**config.mk**
```make
export PLATFORM = asap7
export DESIGN_NAME = multicycle_control_fsm
export DESIGN_NICKNAME = d
export VERILOG_FILES = /design/src/rtl/rv_ctrl_pkg.sv /design/src/rtl/mc_ctrl_outdec.sv /design/src/rtl/multicycle_control_fsm.sv
export SDC_FILE = /design/constraint.sdc
export NUM_CORES = 1
export LEC_CHECK = 0
export BUFFER_PORTS_ARGS = -buffer_cell BUFx2_ASAP7_75t_R
export CORE_MARGIN = 1.2
export CORE_UTILIZATION = 30
export CORNER = BC
export DETAILED_ROUTE_END_ITERATION = 8
export PLACE_DENSITY = 0.6
export SYNTH_ARGS = -nofsm -noshare
export SYNTH_HDL_FRONTEND = slang
export SYNTH_SLANG_ARGS = --single-unit
```
**constraint.sdc**
```tcl
# times in ps, capacitances in fF
create_clock -name clk -period 180 [get_ports clk]
set_clock_uncertainty 10 [all_clocks]
set_input_delay 27 -clock clk [delete_from_list [all_inputs] [get_ports clk]]
set_output_delay 27 -clock clk [all_outputs]
set_load 2 [all_outputs]
```
**src/rtl/rv_ctrl_pkg.sv**
```systemverilog
// rv_ctrl_pkg
//  Shared definitions for the RV32I multi-cycle control path:
//  opcode constants, the FSM state enum (encodings are visible on
//  state_dbg, so they are fixed), datapath mux encodings and the
//  packed control word produced by the output decoder.
package rv_ctrl_pkg;

    // Major opcodes (instr[6:0]) understood by the controller
    localparam logic [6:0] OP_LOAD   = 7'b0000011;
    localparam logic [6:0] OP_STORE  = 7'b0100011;
    localparam logic [6:0] OP_RTYPE  = 7'b0110011;
    localparam logic [6:0] OP_ITYPE  = 7'b0010011;
    localparam logic [6:0] OP_BRANCH = 7'b1100011;
    localparam logic [6:0] OP_JAL    = 7'b1101111;

    typedef enum logic [3:0] {
        S_FETCH    = 4'd0,
        S_DECODE   = 4'd1,
        S_MEMADR   = 4'd2,
        S_MEMREAD  = 4'd3,
        S_MEMWB    = 4'd4,
        S_MEMWRITE = 4'd5,
        S_EXEC_R   = 4'd6,
        S_EXEC_I   = 4'd7,
        S_ALUWB    = 4'd8,
        S_BEQ      = 4'd9,
        S_JAL      = 4'd10,
        S_TRAP     = 4'd11
    } state_t;

    // result_src
    localparam logic [1:0] RES_ALUOUT  = 2'b00;
    localparam logic [1:0] RES_MEMDATA = 2'b01;
    localparam logic [1:0] RES_ALURES  = 2'b10;

    // alu_src_a
    localparam logic [1:0] SRCA_PC     = 2'b00;
    localparam logic [1:0] SRCA_OLDPC  = 2'b01;
    localparam logic [1:0] SRCA_RS1    = 2'b10;

    // alu_src_b
    localparam logic [1:0] SRCB_RS2    = 2'b00;
    localparam logic [1:0] SRCB_IMM    = 2'b01;
    localparam logic [1:0] SRCB_FOUR   = 2'b10;

    // alu_op
    localparam logic [1:0] ALUOP_ADD   = 2'b00;
    localparam logic [1:0] ALUOP_SUB   = 2'b01;
    localparam logic [1:0] ALUOP_FUNCT = 2'b10;

    typedef struct packed {
        logic       pc_write;
        logic       ir_write;
        logic       adr_src;
        logic       mem_read;
        logic       mem_write;
        logic       reg_write;
        logic [1:0] result_src;
        logic [1:0] alu_src_a;
        logic [1:0] alu_src_b;
        logic [1:0] alu_op;
    } ctrl_word_t;

endpackage

```
**src/rtl/mc_ctrl_outdec.sv**
```systemverilog
// mc_ctrl_outdec
//  Purely combinational state -> control word table (Moore decode).
//  Ports:
//   state  in   current FSM state
//   rdy    in   memory ready (already gated by the handshake option)
//   zero   in   ALU zero flag, used only for the branch PC update
//   ctrl   out  datapath control word; fields not set for a state are 0
module mc_ctrl_outdec
    import rv_ctrl_pkg::*;
(
    input  state_t     state,
    input  logic       rdy,
    input  logic       zero,
    output ctrl_word_t ctrl
);

    always_comb begin
        ctrl = '0;
        case (state)
            S_FETCH: begin
                // PC+4 is computed in the same cycle the instruction is read
                ctrl.adr_src    = 1'b0;
                ctrl.mem_read   = 1'b1;
                ctrl.alu_src_a  = SRCA_PC;
                ctrl.alu_src_b  = SRCB_FOUR;
                ctrl.alu_op     = ALUOP_ADD;
                ctrl.result_src = RES_ALURES;
                ctrl.ir_write   = rdy;
                ctrl.pc_write   = rdy;
            end
            S_DECODE: begin
                // Speculative branch/jump target oldPC + imm into ALUOut
                ctrl.alu_src_a = SRCA_OLDPC;
                ctrl.alu_src_b = SRCB_IMM;
                ctrl.alu_op    = ALUOP_ADD;
            end
            S_MEMADR: begin
                ctrl.alu_src_a = SRCA_RS1;
                ctrl.alu_src_b = SRCB_IMM;
                ctrl.alu_op    = ALUOP_ADD;
            end
            S_MEMREAD: begin
                ctrl.adr_src  = 1'b1;
                ctrl.mem_read = 1'b1;
            end
            S_MEMWB: begin
                ctrl.result_src = RES_MEMDATA;
                ctrl.reg_write  = 1'b1;
            end
            S_MEMWRITE: begin
                ctrl.adr_src   = 1'b1;
                ctrl.mem_write = 1'b1;
            end
            S_EXEC_R: begin
                ctrl.alu_src_a = SRCA_RS1;
                ctrl.alu_src_b = SRCB_RS2;
                ctrl.alu_op    = ALUOP_FUNCT;
            end
            S_EXEC_I: begin
                ctrl.alu_src_a = SRCA_RS1;
                ctrl.alu_src_b = SRCB_IMM;
                ctrl.alu_op    = ALUOP_FUNCT;
            end
            S_ALUWB: begin
                ctrl.result_src = RES_ALUOUT;
                ctrl.reg_write  = 1'b1;
            end
            S_BEQ: begin
                // ALUOut still holds the target computed in DECODE
                ctrl.alu_src_a  = SRCA_RS1;
                ctrl.alu_src_b  = SRCB_RS2;
                ctrl.alu_op     = ALUOP_SUB;
                ctrl.result_src = RES_ALUOUT;
                ctrl.pc_write   = zero;
            end
            S_JAL: begin
                // PC <- target from ALUOut; ALU forms oldPC+4 as the link value
                ctrl.alu_src_a  = SRCA_OLDPC;
                ctrl.alu_src_b  = SRCB_FOUR;
                ctrl.alu_op     = ALUOP_ADD;
                ctrl.result_src = RES_ALUOUT;
                ctrl.pc_write   = 1'b1;
            end
            default: ctrl = '0;   // S_TRAP and unused encodings: everything off
        endcase
    end

endmodule

```
**src/rtl/multicycle_control_fsm.sv**
```systemverilog
// multicycle_control_fsm
//  Moore FSM sequencing RV32I instructions over 3-5 cycles on a shared
//  memory / ALU / register-file datapath.
//  Ports:
//   clk, rst_n         clock (rising edge), asynchronous active-low reset
//   opcode, zero       instr[6:0] from IR, ALU zero flag
//   mem_ready          memory access completes this cycle
//   pc_write..alu_op   datapath enables and mux selects
//   instr_done         registered pulse, one per retired instruction
//   illegal_instr      registered illegal-opcode flag (sticky when trapping)
//   state_dbg          current state encoding
module multicycle_control_fsm
    import rv_ctrl_pkg::*;
#(
    parameter int MEM_HANDSHAKE   = 1,
    parameter int SUPPORT_JAL     = 1,
    parameter int TRAP_ON_ILLEGAL = 1
) (
    input  logic       clk,
    input  logic       rst_n,
    input  logic [6:0] opcode,
    input  logic       zero,
    input  logic       mem_ready,
    output logic       pc_write,
    output logic       ir_write,
    output logic       adr_src,
    output logic       mem_read,
    output logic       mem_write,
    output logic       reg_write,
    output logic [1:0] result_src,
    output logic [1:0] alu_src_a,
    output logic [1:0] alu_src_b,
    output logic [1:0] alu_op,
    output logic       instr_done,
    output logic       illegal_instr,
    output logic [3:0] state_dbg
);

    state_t     state_reg, state_next;
    logic       instr_done_reg, illegal_reg;
    logic       retire_next, illegal_next;
    logic       decode_illegal;
    logic       rdy;
    ctrl_word_t ctrl;

    assign rdy = (MEM_HANDSHAKE != 0) ? mem_ready : 1'b1;

    always_comb begin
        state_next     = state_reg;
        retire_next    = 1'b0;
        illegal_next   = 1'b0;
        decode_illegal = 1'b0;
        case (state_reg)
            S_FETCH:    if (rdy) state_next = S_DECODE;
            S_DECODE: begin
                case (opcode)
                    OP_LOAD, OP_STORE: state_next = S_MEMADR;
                    OP_RTYPE:          state_next = S_EXEC_R;
                    OP_ITYPE:          state_next = S_EXEC_I;
                    OP_BRANCH:         state_next = S_BEQ;
                    OP_JAL: begin
                        if (SUPPORT_JAL != 0) state_next = S_JAL;
                        else                  decode_illegal = 1'b1;
                    end
                    default:           decode_illegal = 1'b1;
                endcase
                if (decode_illegal) begin
                    illegal_next = 1'b1;
                    state_next   = (TRAP_ON_ILLEGAL != 0) ? S_TRAP : S_FETCH;
                end
            end
            // opcode[5] is the only bit separating store from load
            S_MEMADR:   state_next = opcode[5] ? S_MEMWRITE : S_MEMREAD;
            S_MEMREAD:  if (rdy) state_next = S_MEMWB;
            S_MEMWB: begin
                state_next  = S_FETCH;
                retire_next = 1'b1;
            end
            S_MEMWRITE: begin
                if (rdy) begin
                    state_next  = S_FETCH;
                    retire_next = 1'b1;
                end
            end
            S_EXEC_R:   state_next = S_ALUWB;
            S_EXEC_I:   state_next = S_ALUWB;
            S_ALUWB: begin
                state_next  = S_FETCH;
                retire_next = 1'b1;
            end
            S_BEQ: begin
                state_next  = S_FETCH;
                retire_next = 1'b1;
            end
            S_JAL:      state_next = S_ALUWB;
            S_TRAP:     state_next = S_TRAP;
            default:    state_next = S_FETCH;
        endcase
    end

    always_ff @(posedge clk or negedge rst_n) begin
        if (!rst_n) begin
            state_reg      <= S_FETCH;
            instr_done_reg <= 1'b0;
            illegal_reg    <= 1'b0;
        end else begin
            state_reg      <= state_next;
            instr_done_reg <= retire_next;
            if (TRAP_ON_ILLEGAL != 0)
                illegal_reg <= illegal_reg | illegal_next;
            else
                illegal_reg <= illegal_next;
        end
    end

    mc_ctrl_outdec u_outdec (
        .state (state_reg),
        .rdy   (rdy),
        .zero  (zero),
        .ctrl  (ctrl)
    );

    // Enables are masked by rst_n directly so an access in flight is
    // dropped the moment reset asserts, not at the next clock edge.
    assign pc_write      = ctrl.pc_write  & rst_n;
    assign ir_write      = ctrl.ir_write  & rst_n;
    assign mem_read      = ctrl.mem_read  & rst_n;
    assign mem_write     = ctrl.mem_write & rst_n;
    assign reg_write     = ctrl.reg_write & rst_n;
    assign adr_src       = ctrl.adr_src;
    assign result_src    = ctrl.result_src;
    assign alu_src_a     = ctrl.alu_src_a;
    assign alu_src_b     = ctrl.alu_src_b;
    assign alu_op        = ctrl.alu_op;
    assign instr_done    = instr_done_reg;
    assign illegal_instr = illegal_reg;
    assign state_dbg     = state_reg;

endmodule
```
# After elaboration in Yosys (flattened, before gate mapping)
# Cells that the tools add are included.
# word_totals
register_bits,6
inputBits,11
elab_cells,60
# op_classes
eq_ne,21
mux,21
bitwise,6
n_reduce_logical,9
# ops
cell,count
case mux 6 bit (7 select lines),1
case mux 4 bit (7 select lines),1
case mux 4 bit (5 select lines),1
== test 4 x 3 -> 1 bit (second input constant),4
== test 4 bit (second input constant),4
2-to-1 mux 4 bit,4
== test 7 x 6 -> 1 bit (second input constant),2
== test 7 bit (second input constant),2
2-to-1 mux 1 bit,10
== test 4 x 2 -> 1 bit (second input constant),2
OR reduction 2 bit,4
== test 7 x 2 -> 1 bit (second input constant),1
== test 7 x 5 -> 1 bit (second input constant),1
inequality test 7 bit (second input constant),1
inequality test 2 bit (second input constant),3
OR reduction 3 bit,2
OR reduction 6 bit,1
bitwise AND 1 bit,5
== test 4 x 1 -> 1 bit (second input constant),1
zero test 4 bit,1
case mux 2 bit (2 select lines),1
AND reduction 4 bit,1
2-to-1 mux 3 bit,1
case mux 1 bit (3 select lines),1
2 further kinds,2

# Longest topological paths before layout
# Gate-level depths: netlist of run 1.
# logic_depth
depth_word,7
ltp_mapped,6
depth_no_buf,4

# By module
# From an unflattened synthesis of run 1, not the netlist that was laid out.
# hier_totals
hier_cells,97
hier_area_um2,12.116
# by_module_without_submodules
module,n_inst,cells_per_inst,area_each_um2,seq_area_each_um2
multicycle_control_fsm,1,61,8.238,2.274
mc_ctrl_outdec,1,36,3.878,0.000

# Worst setup path before layout of run 1
# OpenSTA, ideal clock, no wires.
# synth_path
path_kind,register -> output
from,reg state_reg[3] (netlist: state_dbg[3])
to,out reg_write
arrival_ps,134.2
required_ps,143.0
setup_slack_ps,8.8
stages_incl_launch_ff,4
n_path_buf,1
cell_sequence,DFFASRHQNx1 > BUFx2 > XOR2x2 > AND4x1
# synth_via
elab_chain_len,4
elab_cells_between_ends,5
classes_between,eq/ne: 2; mux: 1; bitwise: 1; reduce/logical: 1
# synth_rtl
element,line_no,source
"start, declared",multicycle_control_fsm.sv:39,"state_t state_reg, state_next;"
"start signal, assigned",multicycle_control_fsm.sv:107,state_reg <= state_next;
== test 4 x 3 -> 1 bit / == test 4 bit (equally long branches),mc_ctrl_outdec.sv:19,case (state)
OR reduction 2 bit (no line) (*),n/a,
2-to-1 mux 1 bit (*),mc_ctrl_outdec.sv:19,
bitwise AND 1 bit (*),multicycle_control_fsm.sv:129,assign reg_write = ctrl.reg_write & rst_n;
"end, declared",multicycle_control_fsm.sv:29,"output logic reg_write,"
# Mark *: on every way between the ends. The rest lies on a longest branch, timed or not.

# Worst setup path after layout of run 1
# layout_path
from,reg state_reg[1] (netlist: state_dbg[1])
to,out pc_write
# layout_via
elab_chain_len,3
elab_cells_between_ends,5
classes_between,eq/ne: 2; mux: 1; bitwise: 1; reduce/logical: 1
# layout_rtl
element,line_no,source
== test 4 bit / zero test 4 bit (equally long branches),mc_ctrl_outdec.sv:19,
case mux 1 bit (3 select lines) (*),mc_ctrl_outdec.sv:19,
bitwise AND 1 bit (*),multicycle_control_fsm.sv:125,assign pc_write = ctrl.pc_write & rst_n;
"end, declared",multicycle_control_fsm.sv:24,"output logic pc_write,"
# Marked as above.

==> metrics.yaml, run 1 <==
grt:
  grt_overflow: 0
  grt_use_total: 0.0497
  grt_pass1_vias: 1004
  grt_pass1_wl_um: 439
  grt_max_degree: 17
timing:
  period_minus_slack_ps: 211
  max_freq_mhz: 4740
  rsz0062_at_grt: "true"
  worst_slack_ps: -30.8
  setup_viol: 18
  hold_violations: 0
  tightest_slew_ps: 44.2
  slew_headroom: 0.862
  report.final.slew_viol_count: 0
  setup_tns_ps: -269
  finalCritPeriodShare: 1.17
layout:
  fin_area_um2: 16.4
  nets: 155
  drive_gt1_frac: 0.592
  area_growth_pct: 53.2
  diodes: 0
  largest_reg_flops: 4
  finalCoreUtilization: 0.492
  final_cells: 184
  fill_cells: 167
route:
  drc: 0
  m3_length_um: 134
  drt_iter0_markers: 16
  ant_nets: 0
  dr.pass1.iters: 2
  wirelength_m2_um: 89
  wl_per_cell_um: 1.49
  routed_wl_um: 275
  m4_length_um: 33
  viasPerCell: 6.01
  vias: 1106
clock_tree:
  path_clk_slew_ps: 9
  tritoncts: "done"
  clk_path_buf_depth: 2
  clock_latency_ps: 26
  cts.sink_count: 6
  cts-buffers-inserted: 3
  htreeDepth: 1
  cts_root_buffer: "BUFx2"
worst_setup_path:
  cp_max_fo: 6
  worstReg2RegEnd: "state_dbg[0]$_DFFE_PN0P_"
  crit_path_start_kind: "register"
  reg2reg_setup_slack_ps: -18
  crit_type: "register to output pin"
  end_kind: "output pin"
  worstPathArrival_ps: 174
  required_ps: 143
  r2r-start: "state_dbg[1]$_DFFE_PN0P_"
  r2r_cells: 6
outcome:
  status: "complete, but fails checks"
  violations: "setup timing"
power:
  p_leak_nw: 10.5
  power.switching_mw: 0.329
  seqPwrFrac: 0.113
  fin_total_pwr_mw: 0.807
  switching_share: 0.408
  power_frac_comb: 0.838
  internal_power_mw: 0.478
  vdd_drop_max_uv: 21000
  power_frac_clock: 0.049
  power_density_nw_per_um2: 49100
logic_synthesis:
  yosysWarnings: 1
  synth_ff_type: "DFFASRHQNx1"
  ys_types: 32
  syn_area_um2: 10.7
  async_reset_ff_frac: 1.00
  synthCells: 91
  ys_ff_latch: 6
  syn_area_per_cell_um2: 0.118
  synth_seq_area_share: 0.212
place:
  dp_hpwl_um: 206
  post_dp_cell_area_um2: 14.4
  dp.cells: 170
  io_buffers: 30
  gp_congestion: 0.474
floorplanning:
  num_io_pins: 31
  dieArea_um2: 70.2
  rows: 21
  die-height_um: 8.38
  core_area_um2: 33.4
  start_util: 0.321
  die_x_um: 8.38
min_path:
  holdCritPathClass: "input pin to async pin"
run:
  maxCapViolCount: 0
per-layer routing:
metal | part of all wire | GRT usage
M3 | 0.49 | 0.0959
M2 | 0.32 | 0.0965
M5 | 0.065 | 0.0284
M4 | 0.12 | 0.0250
M7 | 0 | 0
M6 | 0 | 0
power by group through the flow:
stage	combinational, mW	sequential, mW	clock (mW)
4_1_cts	0.641	0.0914	0.0403
6_report	0.676	0.0915	0.0395
2_1_floorplan	0.419	0.0887	0
3_5_place_dp	0.534	0.0904	0
3_3_place_gp	0.536	0.0898	0
5_1_grt	0.701	0.0931	0.0430
what timing repair did:
item,4_1_cts,5_1_grt
pin swaps,11,6
endpoints found under the hold margin,6,0
setup buffers,9,2
gates resized for setup,23,8
setup endpoints to repair,16,19
hold buffers,1,0
critical path: stages (launching register included):
cell and delay [ps]:
DFFASRHQNx1 56, BUFx3 23, NOR2x2 9, AO21x1 12
AO21x1 13, AND3x1 18, BUFx3 14
logic make-up (layout without fill, tap and decap cells):
logic type             Yosys count  in the layout  share of synthesized area
AND/OR/NAND/NOR                 43             43                      0.386
buffers and inverters           17             63                      0.133
XOR/XNOR                         3              3                     0.0463
other                            1              6                    0.00408
flip-flops                       6              6                      0.212
AO/OA/AOI/OAI                   21             21                      0.218
through the flow:
step | hold slack, ps | setup WS (ps)
2_1_floorplan | 0.0965 | 8.83
3_3_place_gp | 22.1 | -2.22
3_5_place_dp | 22.1 | -0.943
4_1_cts | 1.11 | -28.9
5_1_grt | 0.942 | -36.5
6_report | 1.63 | -30.8
worst max-delay path by stage:
stage                           end                     start  slack [ps]
after detailed placement   pc_write  state_dbg[1]$_DFFE_PN0P_        -0.9
after CTS                  pc_write  state_dbg[1]$_DFFE_PN0P_         -29
final                      pc_write  state_dbg[1]$_DFFE_PN0P_         -31
after floorplan           reg_write  state_dbg[3]$_DFFE_PN0P_           9
after global routing       pc_write  state_dbg[1]$_DFFE_PN0P_         -37
after global placement     pc_write  state_dbg[1]$_DFFE_PN0P_          -2
cell usage after synthesis (all sizes together), types with 2 or more instances:
master,instances,area [um2]
AND2,8,0.700
AND3,13,1.15
AND4,3,0.306
AND5,3,0.525
AO21,7,0.627
AO32,2,0.233
BUF,7,0.889
DFFASRHQN,6,2.27
INV,10,0.539
NAND2,4,0.350
NOR2,4,0.350
OA21,3,0.306
OA211,5,0.583
OR2,4,0.350
OR4,2,0.204
XOR2,3,0.496
final cells by class:
class / count / area (um2) / share of cell area
repair buffers: 50 / 4.64 / 0.282
inverters: 10 / 0.612 / 0.0373
well taps: 42 / 1.22 / 0.0746
flip-flops and latches: 6 / 2.27 / 0.139
clock buffers: 3 / 0.219 / 0.0133
multi-input cells: 67 / 7.19 / 0.438
tie cells: 6 / 0.262 / 0.0160
cell usage in the layout, fill, tap and decap left out, types with 2 or more instances in the layout:
master,instances
INVx1,6
AO32x1,2
NAND2x1,4
TIEHIx1,6
DFFASRHQNx1,6
AO21x1,6
BUFx6f,8
NOR2x1,3
AND3x1,12
AND5x1,2
XOR2x2,2
BUFx2,19
OR4x1,2
AND4x1,3
OA21x2,3
OR2x2,4
AND2x2,7
OA211x2,5
BUFx3,25
Note: power is estimated with default switching activity, not from simulation.
==> run 2, diff against run 1 <==
Settings changed: ABC_AREA set to 1.
==> run 2 against run 1 <==
The flow still finishes with violations (setup timing); power up 11%; setup slack worse by 1.4 ps; sequential power up 3.8%; synthesized cell count up 1.1%; critical endpoint unchanged; wire length down 8.7%; critical path type unchanged; final area up 7.5%; clock-buffer cell count unchanged; die area down 2.2%.
==> metrics.yaml, run 2 <==
worst_setup_path:
  crit_path_top_delay_cell: "DFFASRHQNx1"
  crit_path_start_kind: "register"
  crit_path_frequent_cell: "BUFx3"
  reg2reg_setup_slack_ps: -12  # +6 ps
  worstPathArrival_ps: 175  # about the same
  r2r_cells: 9  # +3
  worstReg2RegEnd: "state_dbg[0]$_DFFE_PN0P_"
  required_ps: 143  # about the same
  max_stage_delay_ps: 55  # about the same
  r2r-start: "state_dbg[3]$_DFFE_PN0P_"
  cp_cell_sequence: "BUFx3 -> OR4x1 -> OAI21x1 -> AO21x1 -> BUFx3"
  end_kind: "output pin"
  cp_max_fo: 3  # -3
  crit_type: "register to output pin"
grt:
  grt_pass1_wl_um: 437  # -0.46%
  m4_usage: 0.0278  # +0.00281
  use_m2: 0.106  # +0.00974
  busiest_layer: "M2"
  grt_use_total: 0.0495  # -0.000211
  grt_max_degree: 11  # -6
  grt_use_m3: 0.0971  # +0.00116
  grt_pass1_vias: 987  # -1.7%
  grt_overflow: 0  # unchanged
clock_tree:
  cts.sink_count: 6  # unchanged
  path_clk_slew_ps: 9  # about the same
  clk_path_buf_depth: 2  # unchanged
  clock_latency_ps: 26  # about the same
  cts_root_buffer: "BUFx2"
  htreeDepth: 1  # unchanged
  tritoncts: "done"
  cts-buffers-inserted: 3  # unchanged
place:
  post_dp_cell_area_um2: 15.5  # +7.8%
  dp.cells: 187  # +10%
  gp_congestion: 0.488  # +2.9%
  dpl_worst_slack_ps: -5.00  # -4.05 ps
  io_buffers: 30  # unchanged
  dp_hpwl_um: 220  # +6.4%
layout:
  final_cells: 202  # +9.8%
  layout_common_cells: "36 x BUFx3, 20 x BUFx2, 12 x NOR2x1"
  finalCoreUtilization: 0.534  # +0.0420
  layout_commonest_cell: "BUFx3"
  nets: 173  # +12%
  diodes: 0  # unchanged
  drive_gt1_frac: 0.575  # -0.0165
  fin_area_um2: 17.7  # +7.5%
  area_growth_pct: 70.1
  largest_reg_flops: 4  # unchanged
logic_synthesis:
  synth_seq_area_share: 0.219  # +0.00686
  synth.most_common_cell: "INVx1"
  ys_ff_latch: 6  # unchanged
  synthTopCellsByArea: "DFFASRHQNx1 22%, NOR2x1 12%, NAND2x1 10%"
  synth_common_cells: "15 x INVx1, 14 x NOR2x1, 12 x NAND2x1"
  yosysWarnings: 1  # unchanged
  ys_types: 25  # -22%
  synthCells: 92  # +1.1%
  async_reset_ff_frac: 1.00  # unchanged
  synth_ff_type: "DFFASRHQNx1"
  yosysTopAreaCell: "DFFASRHQNx1"
  syn_area_per_cell_um2: 0.113  # -4.2%
  netlist.area_leader.share: 0.219  # +0.00686
  syn_area_um2: 10.4  # -3.1%
floorplanning:
  rows: 21  # unchanged
  die-height_um: 8.28  # -1.1%
  start_util: 0.314  # -0.00715
  core_area_um2: 33.1  # -0.92%
  dieArea_um2: 68.6  # -2.2%
  num_io_pins: 31  # unchanged
  die_x_um: 8.28  # -1.1%
run:
  maxCapViolCount: 0  # unchanged
power:
  vdd_drop_max_uv: 23400  # +11%
  fin_total_pwr_mw: 0.897  # +11%
  power_density_nw_per_um2: 50800  # +3.4%
  p_leak_nw: 11.5  # +9.4%
route:
  dr.pass1.iters: 2  # unchanged
  vias: 950  # -14%
  viasPerCell: 4.70  # -22%
  drc: 0  # unchanged
  routed_wl_um: 251  # -8.7%
  ant_nets: 0  # unchanged
  drt_iter0_markers: 5  # -11
  wl_per_cell_um: 1.24  # -17%
timing:
  worst_slack_ps: -32.2  # -1.41 ps
  period_minus_slack_ps: 212  # +1.41 ps
  setup_tns_ps: -278  # -8.67 ps
  hold-worst-slack_ps: 0.495  # -1.13 ps
  setup_viol: 17  # -1
  slew_headroom: 0.869  # +0.00758
  hold_violations: 0  # unchanged
  tightest_slew_ps: 41.8  # -2.42 ps
  max_freq_mhz: 4710  # -0.66%
  rsz0062_at_grt: "true"
  finalCritPeriodShare: 1.18  # +0.00783
  report.final.slew_viol_count: 0  # unchanged
outcome:
  status: "complete, but fails checks"
  violations: "setup timing"
min_path:
  holdCritPathClass: "input pin to async pin"
==> run 2: changes by cell type after synthesis, moves of 3 or more <==
cell / previous run / this run
NAND2x2: 0 / 3
OAI21x1: 1 / 8
NAND2x1: 4 / 12
AND3x1: 12 / 3
AO21x1: 6 / 2
OR2x2: 4 / 0
AND4x1: 3 / 0
BUFx2: 3 / 0
INVx1: 7 / 15
OA211x2: 5 / 0
NOR2x1: 4 / 14
AND2x2: 8 / 5
==> run 2: worst max-delay path by stage <==
stage          depth (start not counted)                startpoint  slack [ps]  endpoint
6_report                               5  state_dbg[3]$_DFFE_PN0P_         -32  pc_write
3_5_place_dp                           6  state_dbg[2]$_DFFE_PN0P_          -5  pc_write
4_1_cts                                5  state_dbg[3]$_DFFE_PN0P_         -31  pc_write
3_3_place_gp                           6  state_dbg[2]$_DFFE_PN0P_          -3  pc_write
5_1_grt                                6  state_dbg[3]$_DFFE_PN0P_         -37  pc_write
2_1_floorplan                          5  state_dbg[2]$_DFFE_PN0P_          -3  pc_write
==> run 2: metal layers <==
metal	vias to the layer above	routed length, um
M7	-	0
M6	0	0
M5	0	4
M4	4	32
M3	52	116
M2	477	98
M1	417	-
==> run 2: power by group <==
part	switching (mW)	internal [mW]	total [mW]
logic	0.364	0.399	0.762
clock network	0.0175	0.0221	0.0396
registers	0.0187	0.0763	0.0950
==> run 2: area by class of cell <==
| cell class | count | area [um2] |
|---|---|---|
| clock buffer | 3 | 0.219 |
| timing repair buffer | 61 | 5.53 |
| fill | 184 | 15.4 |
| tie | 6 | 0.262 |
| sequential | 6 | 2.27 |
| tap | 42 | 1.22 |
| inverter | 21 | 1.14 |
| multi-input combinational | 63 | 7.01 |
==> run 2: critical path, delay by kind of cell (launching register included) <==
kind	cells	cell delay [ps]
AOI/OAI and AO/OA	2	22
buffers and inverters	2	35
and+or+nand+nor	1	35
DFF	1	55
==> run 2: logic make-up after synthesis <==
group,count (synthesis),share of synthesized area
AND/OR/NAND/NOR,44,0.426
buffers and inverters,22,0.129
AO/OA/AOI/OAI,19,0.222
flip-flops,6,0.219
other,1,0.00421
==> run 2: what timing repair did <==
action / in CTS / in global routing
hold endpoints to repair: 6 / 0
setup endpoints to repair: 16 / 17
cloned: 0 / 0
resized for setup: 24 / 5
pin swaps: 11 / 8
hold buffers: 1 / 0
setup buffers: 9 / 4
==> run 3, diff against run 2 <==
Settings changed: CORE_ASPECT_RATIO set to 0.5.
==> run 3 against run 2 <==
The run ends with hold timing, setup timing unresolved; utilization is 3.2 points higher; first-iteration DRC count grew to 4.8 times the previous value; global-route usage hardly changed.
==> metrics.yaml, run 3 (synthesis results as in run 2) <==
worst_setup_path:
  end_kind: "output pin"
  crit_path_start_kind: "register"
  worstPathArrival_ps: 176  # about the same
  required_ps: 143  # about the same
  cp_cell_sequence: "BUFx3 -> OR4x1 -> OAI21x1 -> AO21x1 -> BUFx3"
  crit_path_frequent_cell: "BUFx3"
  cp_max_fo: 3  # unchanged
  crit_path_top_delay_cell: "DFFASRHQNx1"
  crit_type: "register to output pin"
  max_stage_delay_ps: 56  # about the same
grt:
  grt_pass1_vias: 1007  # +2.0%
  grt_use_total: 0.0491  # -0.000442
  grt_overflow: 0  # unchanged
  grt_max_degree: 11  # unchanged
  grt_pass1_wl_um: 433  # -0.92%
floorplanning:
  num_io_pins: 31  # unchanged
  dieArea_um2: 70.3  # +2.5%
  die_x_um: 10.7  # +29%
  start_util: 0.332  # +0.0185
  core_area_um2: 31.2  # -5.6%
  rows: 14  # -33%
  die-height_um: 6.56  # -21%
layout:
  largest_reg_flops: 4  # unchanged
  layout_commonest_cell: "BUFx3"
  drive_gt1_frac: 0.574  # -0.000926
  finalCoreUtilization: 0.566  # +0.0323
  nets: 175  # +1.2%
  fin_area_um2: 17.7  # +0.16%
  diodes: 0  # unchanged
  final_cells: 190  # -5.9%
  area_growth_pct: 70.4
  layout_common_cells: "36 x BUFx3, 19 x BUFx2, 12 x INVx1, 12 x NOR2x1, 10 x BUFx6f"
place:
  post_dp_cell_area_um2: 15.2  # -2.1%
  dpl_worst_slack_ps: -3.77  # +1.23 ps
  io_buffers: 30  # unchanged
  dp_hpwl_um: 210  # -4.3%
  gp_congestion: 0.526  # +7.8%
  dp.cells: 174  # -7.0%
timing:
  slew_headroom: 0.872  # +0.00248
  worst_slack_ps: -32.5  # -0.333 ps
  hold-worst-slack_ps: -0.225  # -0.720 ps
  setup_viol: 16  # -1
  hold_violations: 3  # +3
  report.final.slew_viol_count: 0  # unchanged
  max_freq_mhz: 4710  # -0.16%
  rsz0062_at_grt: "true"
  finalCritPeriodShare: 1.18  # +0.00185
  tightest_slew_ps: 41.0  # -0.794 ps
  period_minus_slack_ps: 213  # +0.333 ps
run:
  maxCapViolCount: 0  # unchanged
power:
  p_leak_nw: 12.1  # +4.9%
  vdd_drop_max_uv: 7030  # -70%
  power_density_nw_per_um2: 52000  # +2.4%
route:
  drc: 0  # unchanged
  dr.pass1.iters: 2  # unchanged
  viasPerCell: 5.22  # +11%
  routed_wl_um: 257  # +2.4%
  vias: 992  # +4.4%
  ant_nets: 0  # unchanged
  wl_per_cell_um: 1.35  # +8.9%
  drt_iter0_markers: 24  # +19
outcome:
  violations: "hold timing, setup timing"
  status: "complete, but fails checks"
clock_tree:
  path_clk_slew_ps: 11  # +2 ps
  tritoncts: "done"
  clock_latency_ps: 27  # about the same
  clk_path_buf_depth: 2  # unchanged
  htreeDepth: 1  # unchanged
  cts.sink_count: 6  # unchanged
  cts_root_buffer: "BUFx2"
  cts-buffers-inserted: 3  # unchanged
min_path:
  holdCritPathClass: "input pin to async pin"
-- run 3: cell types whose count changed in the layout (fill, tap and decap cells not counted), sizes merged --
| cell | previous run | this run |
|---|---|---|
| BUF | 64 | 66 |
-- run 3: final cells by class --
| cell class | count | area [um2] |
|---|---|---|
| fillers | 188 | 13.5 |
| inverters | 21 | 1.15 |
| clock buffers | 3 | 0.219 |
| flip-flops and latches | 6 | 2.27 |
| well taps | 28 | 0.816 |
| tie cells | 6 | 0.262 |
| multi-input cells | 63 | 7.07 |
| repair buffers | 63 | 5.89 |
-- run 3: timing repair --
item	CTS	global route
resized for setup	31	9
setup buffers	11	5
endpoints found under the setup margin	15	18
hold buffers	1	0
hold endpoints to repair	6	0
pin swaps	9	9
-- run 3: report_power, final --
part / total [mW] / switching, mW / leakage [nW] / internal (mW)
Combinational: 0.777 / 0.363 / 11.3 / 0.414
Clock: 0.0427 / 0.0205 / 0.130 / 0.0222
Sequential: 0.100 / 0.0238 / 0.688 / 0.0762
Total: 0.920 / 0.408 / 12.1 / 0.512
-- run 3: through the flow --
step / setup TNS, ps / hold WS, ps / total power, mW
3_3_place_gp: -4.43 / 21.9 / 0.726
4_1_cts: -334 / 0.245 / 0.903
6_report: -325 / -0.225 / 0.920
3_5_place_dp: -6.99 / 21.8 / 0.726
2_1_floorplan: -2.96 / 0.0965 / 0.484
5_1_grt: -431 / 0.223 / 0.959
-- run 3: per-layer routing --
| layer | wire (um) | vias to the layer above | track usage |
|---|---|---|---|
| M3 | 119 | 56 | 0.0936 |
| M4 | 25 | 18 | 0.0186 |
| M7 | 0 | - | 0 |
| M2 | 99 | 497 | 0.105 |
| M5 | 13 | 0 | 0.0225 |
| M6 | 0 | 0 | 0 |
| M1 | - | 421 | - |
-- run 3: final timing paths --
kind                                            endpoint                      from  slack (ps)  cells after the start
max in group asynchronous       state_dbg[0]$_DFFE_PN0P_                     rst_n         149                      2
worst min register to register   illegal_instr$_DFF_PN0_   illegal_instr$_DFF_PN0_          27                      1
worst max-delay path                            pc_write  state_dbg[3]$_DFFE_PN0P_         -33                      5
min in group clk                 illegal_instr$_DFF_PN0_                 opcode[6]           8                      3
worst min-delay path            state_dbg[3]$_DFFE_PN0P_                     rst_n        -0.2                      2
worst max register to register  state_dbg[2]$_DFFE_PN0P_  state_dbg[3]$_DFFE_PN0P_         -11                      9
-- run 3: worst max-delay path: cells and delay by family, from the launching register on --
family | cells | cell delay [ps]
AO/OA/AOI/OAI | 2 | 22
AND/OR/NAND/NOR | 1 | 35
buffers and inverters | 2 | 35
flip-flops | 1 | 56
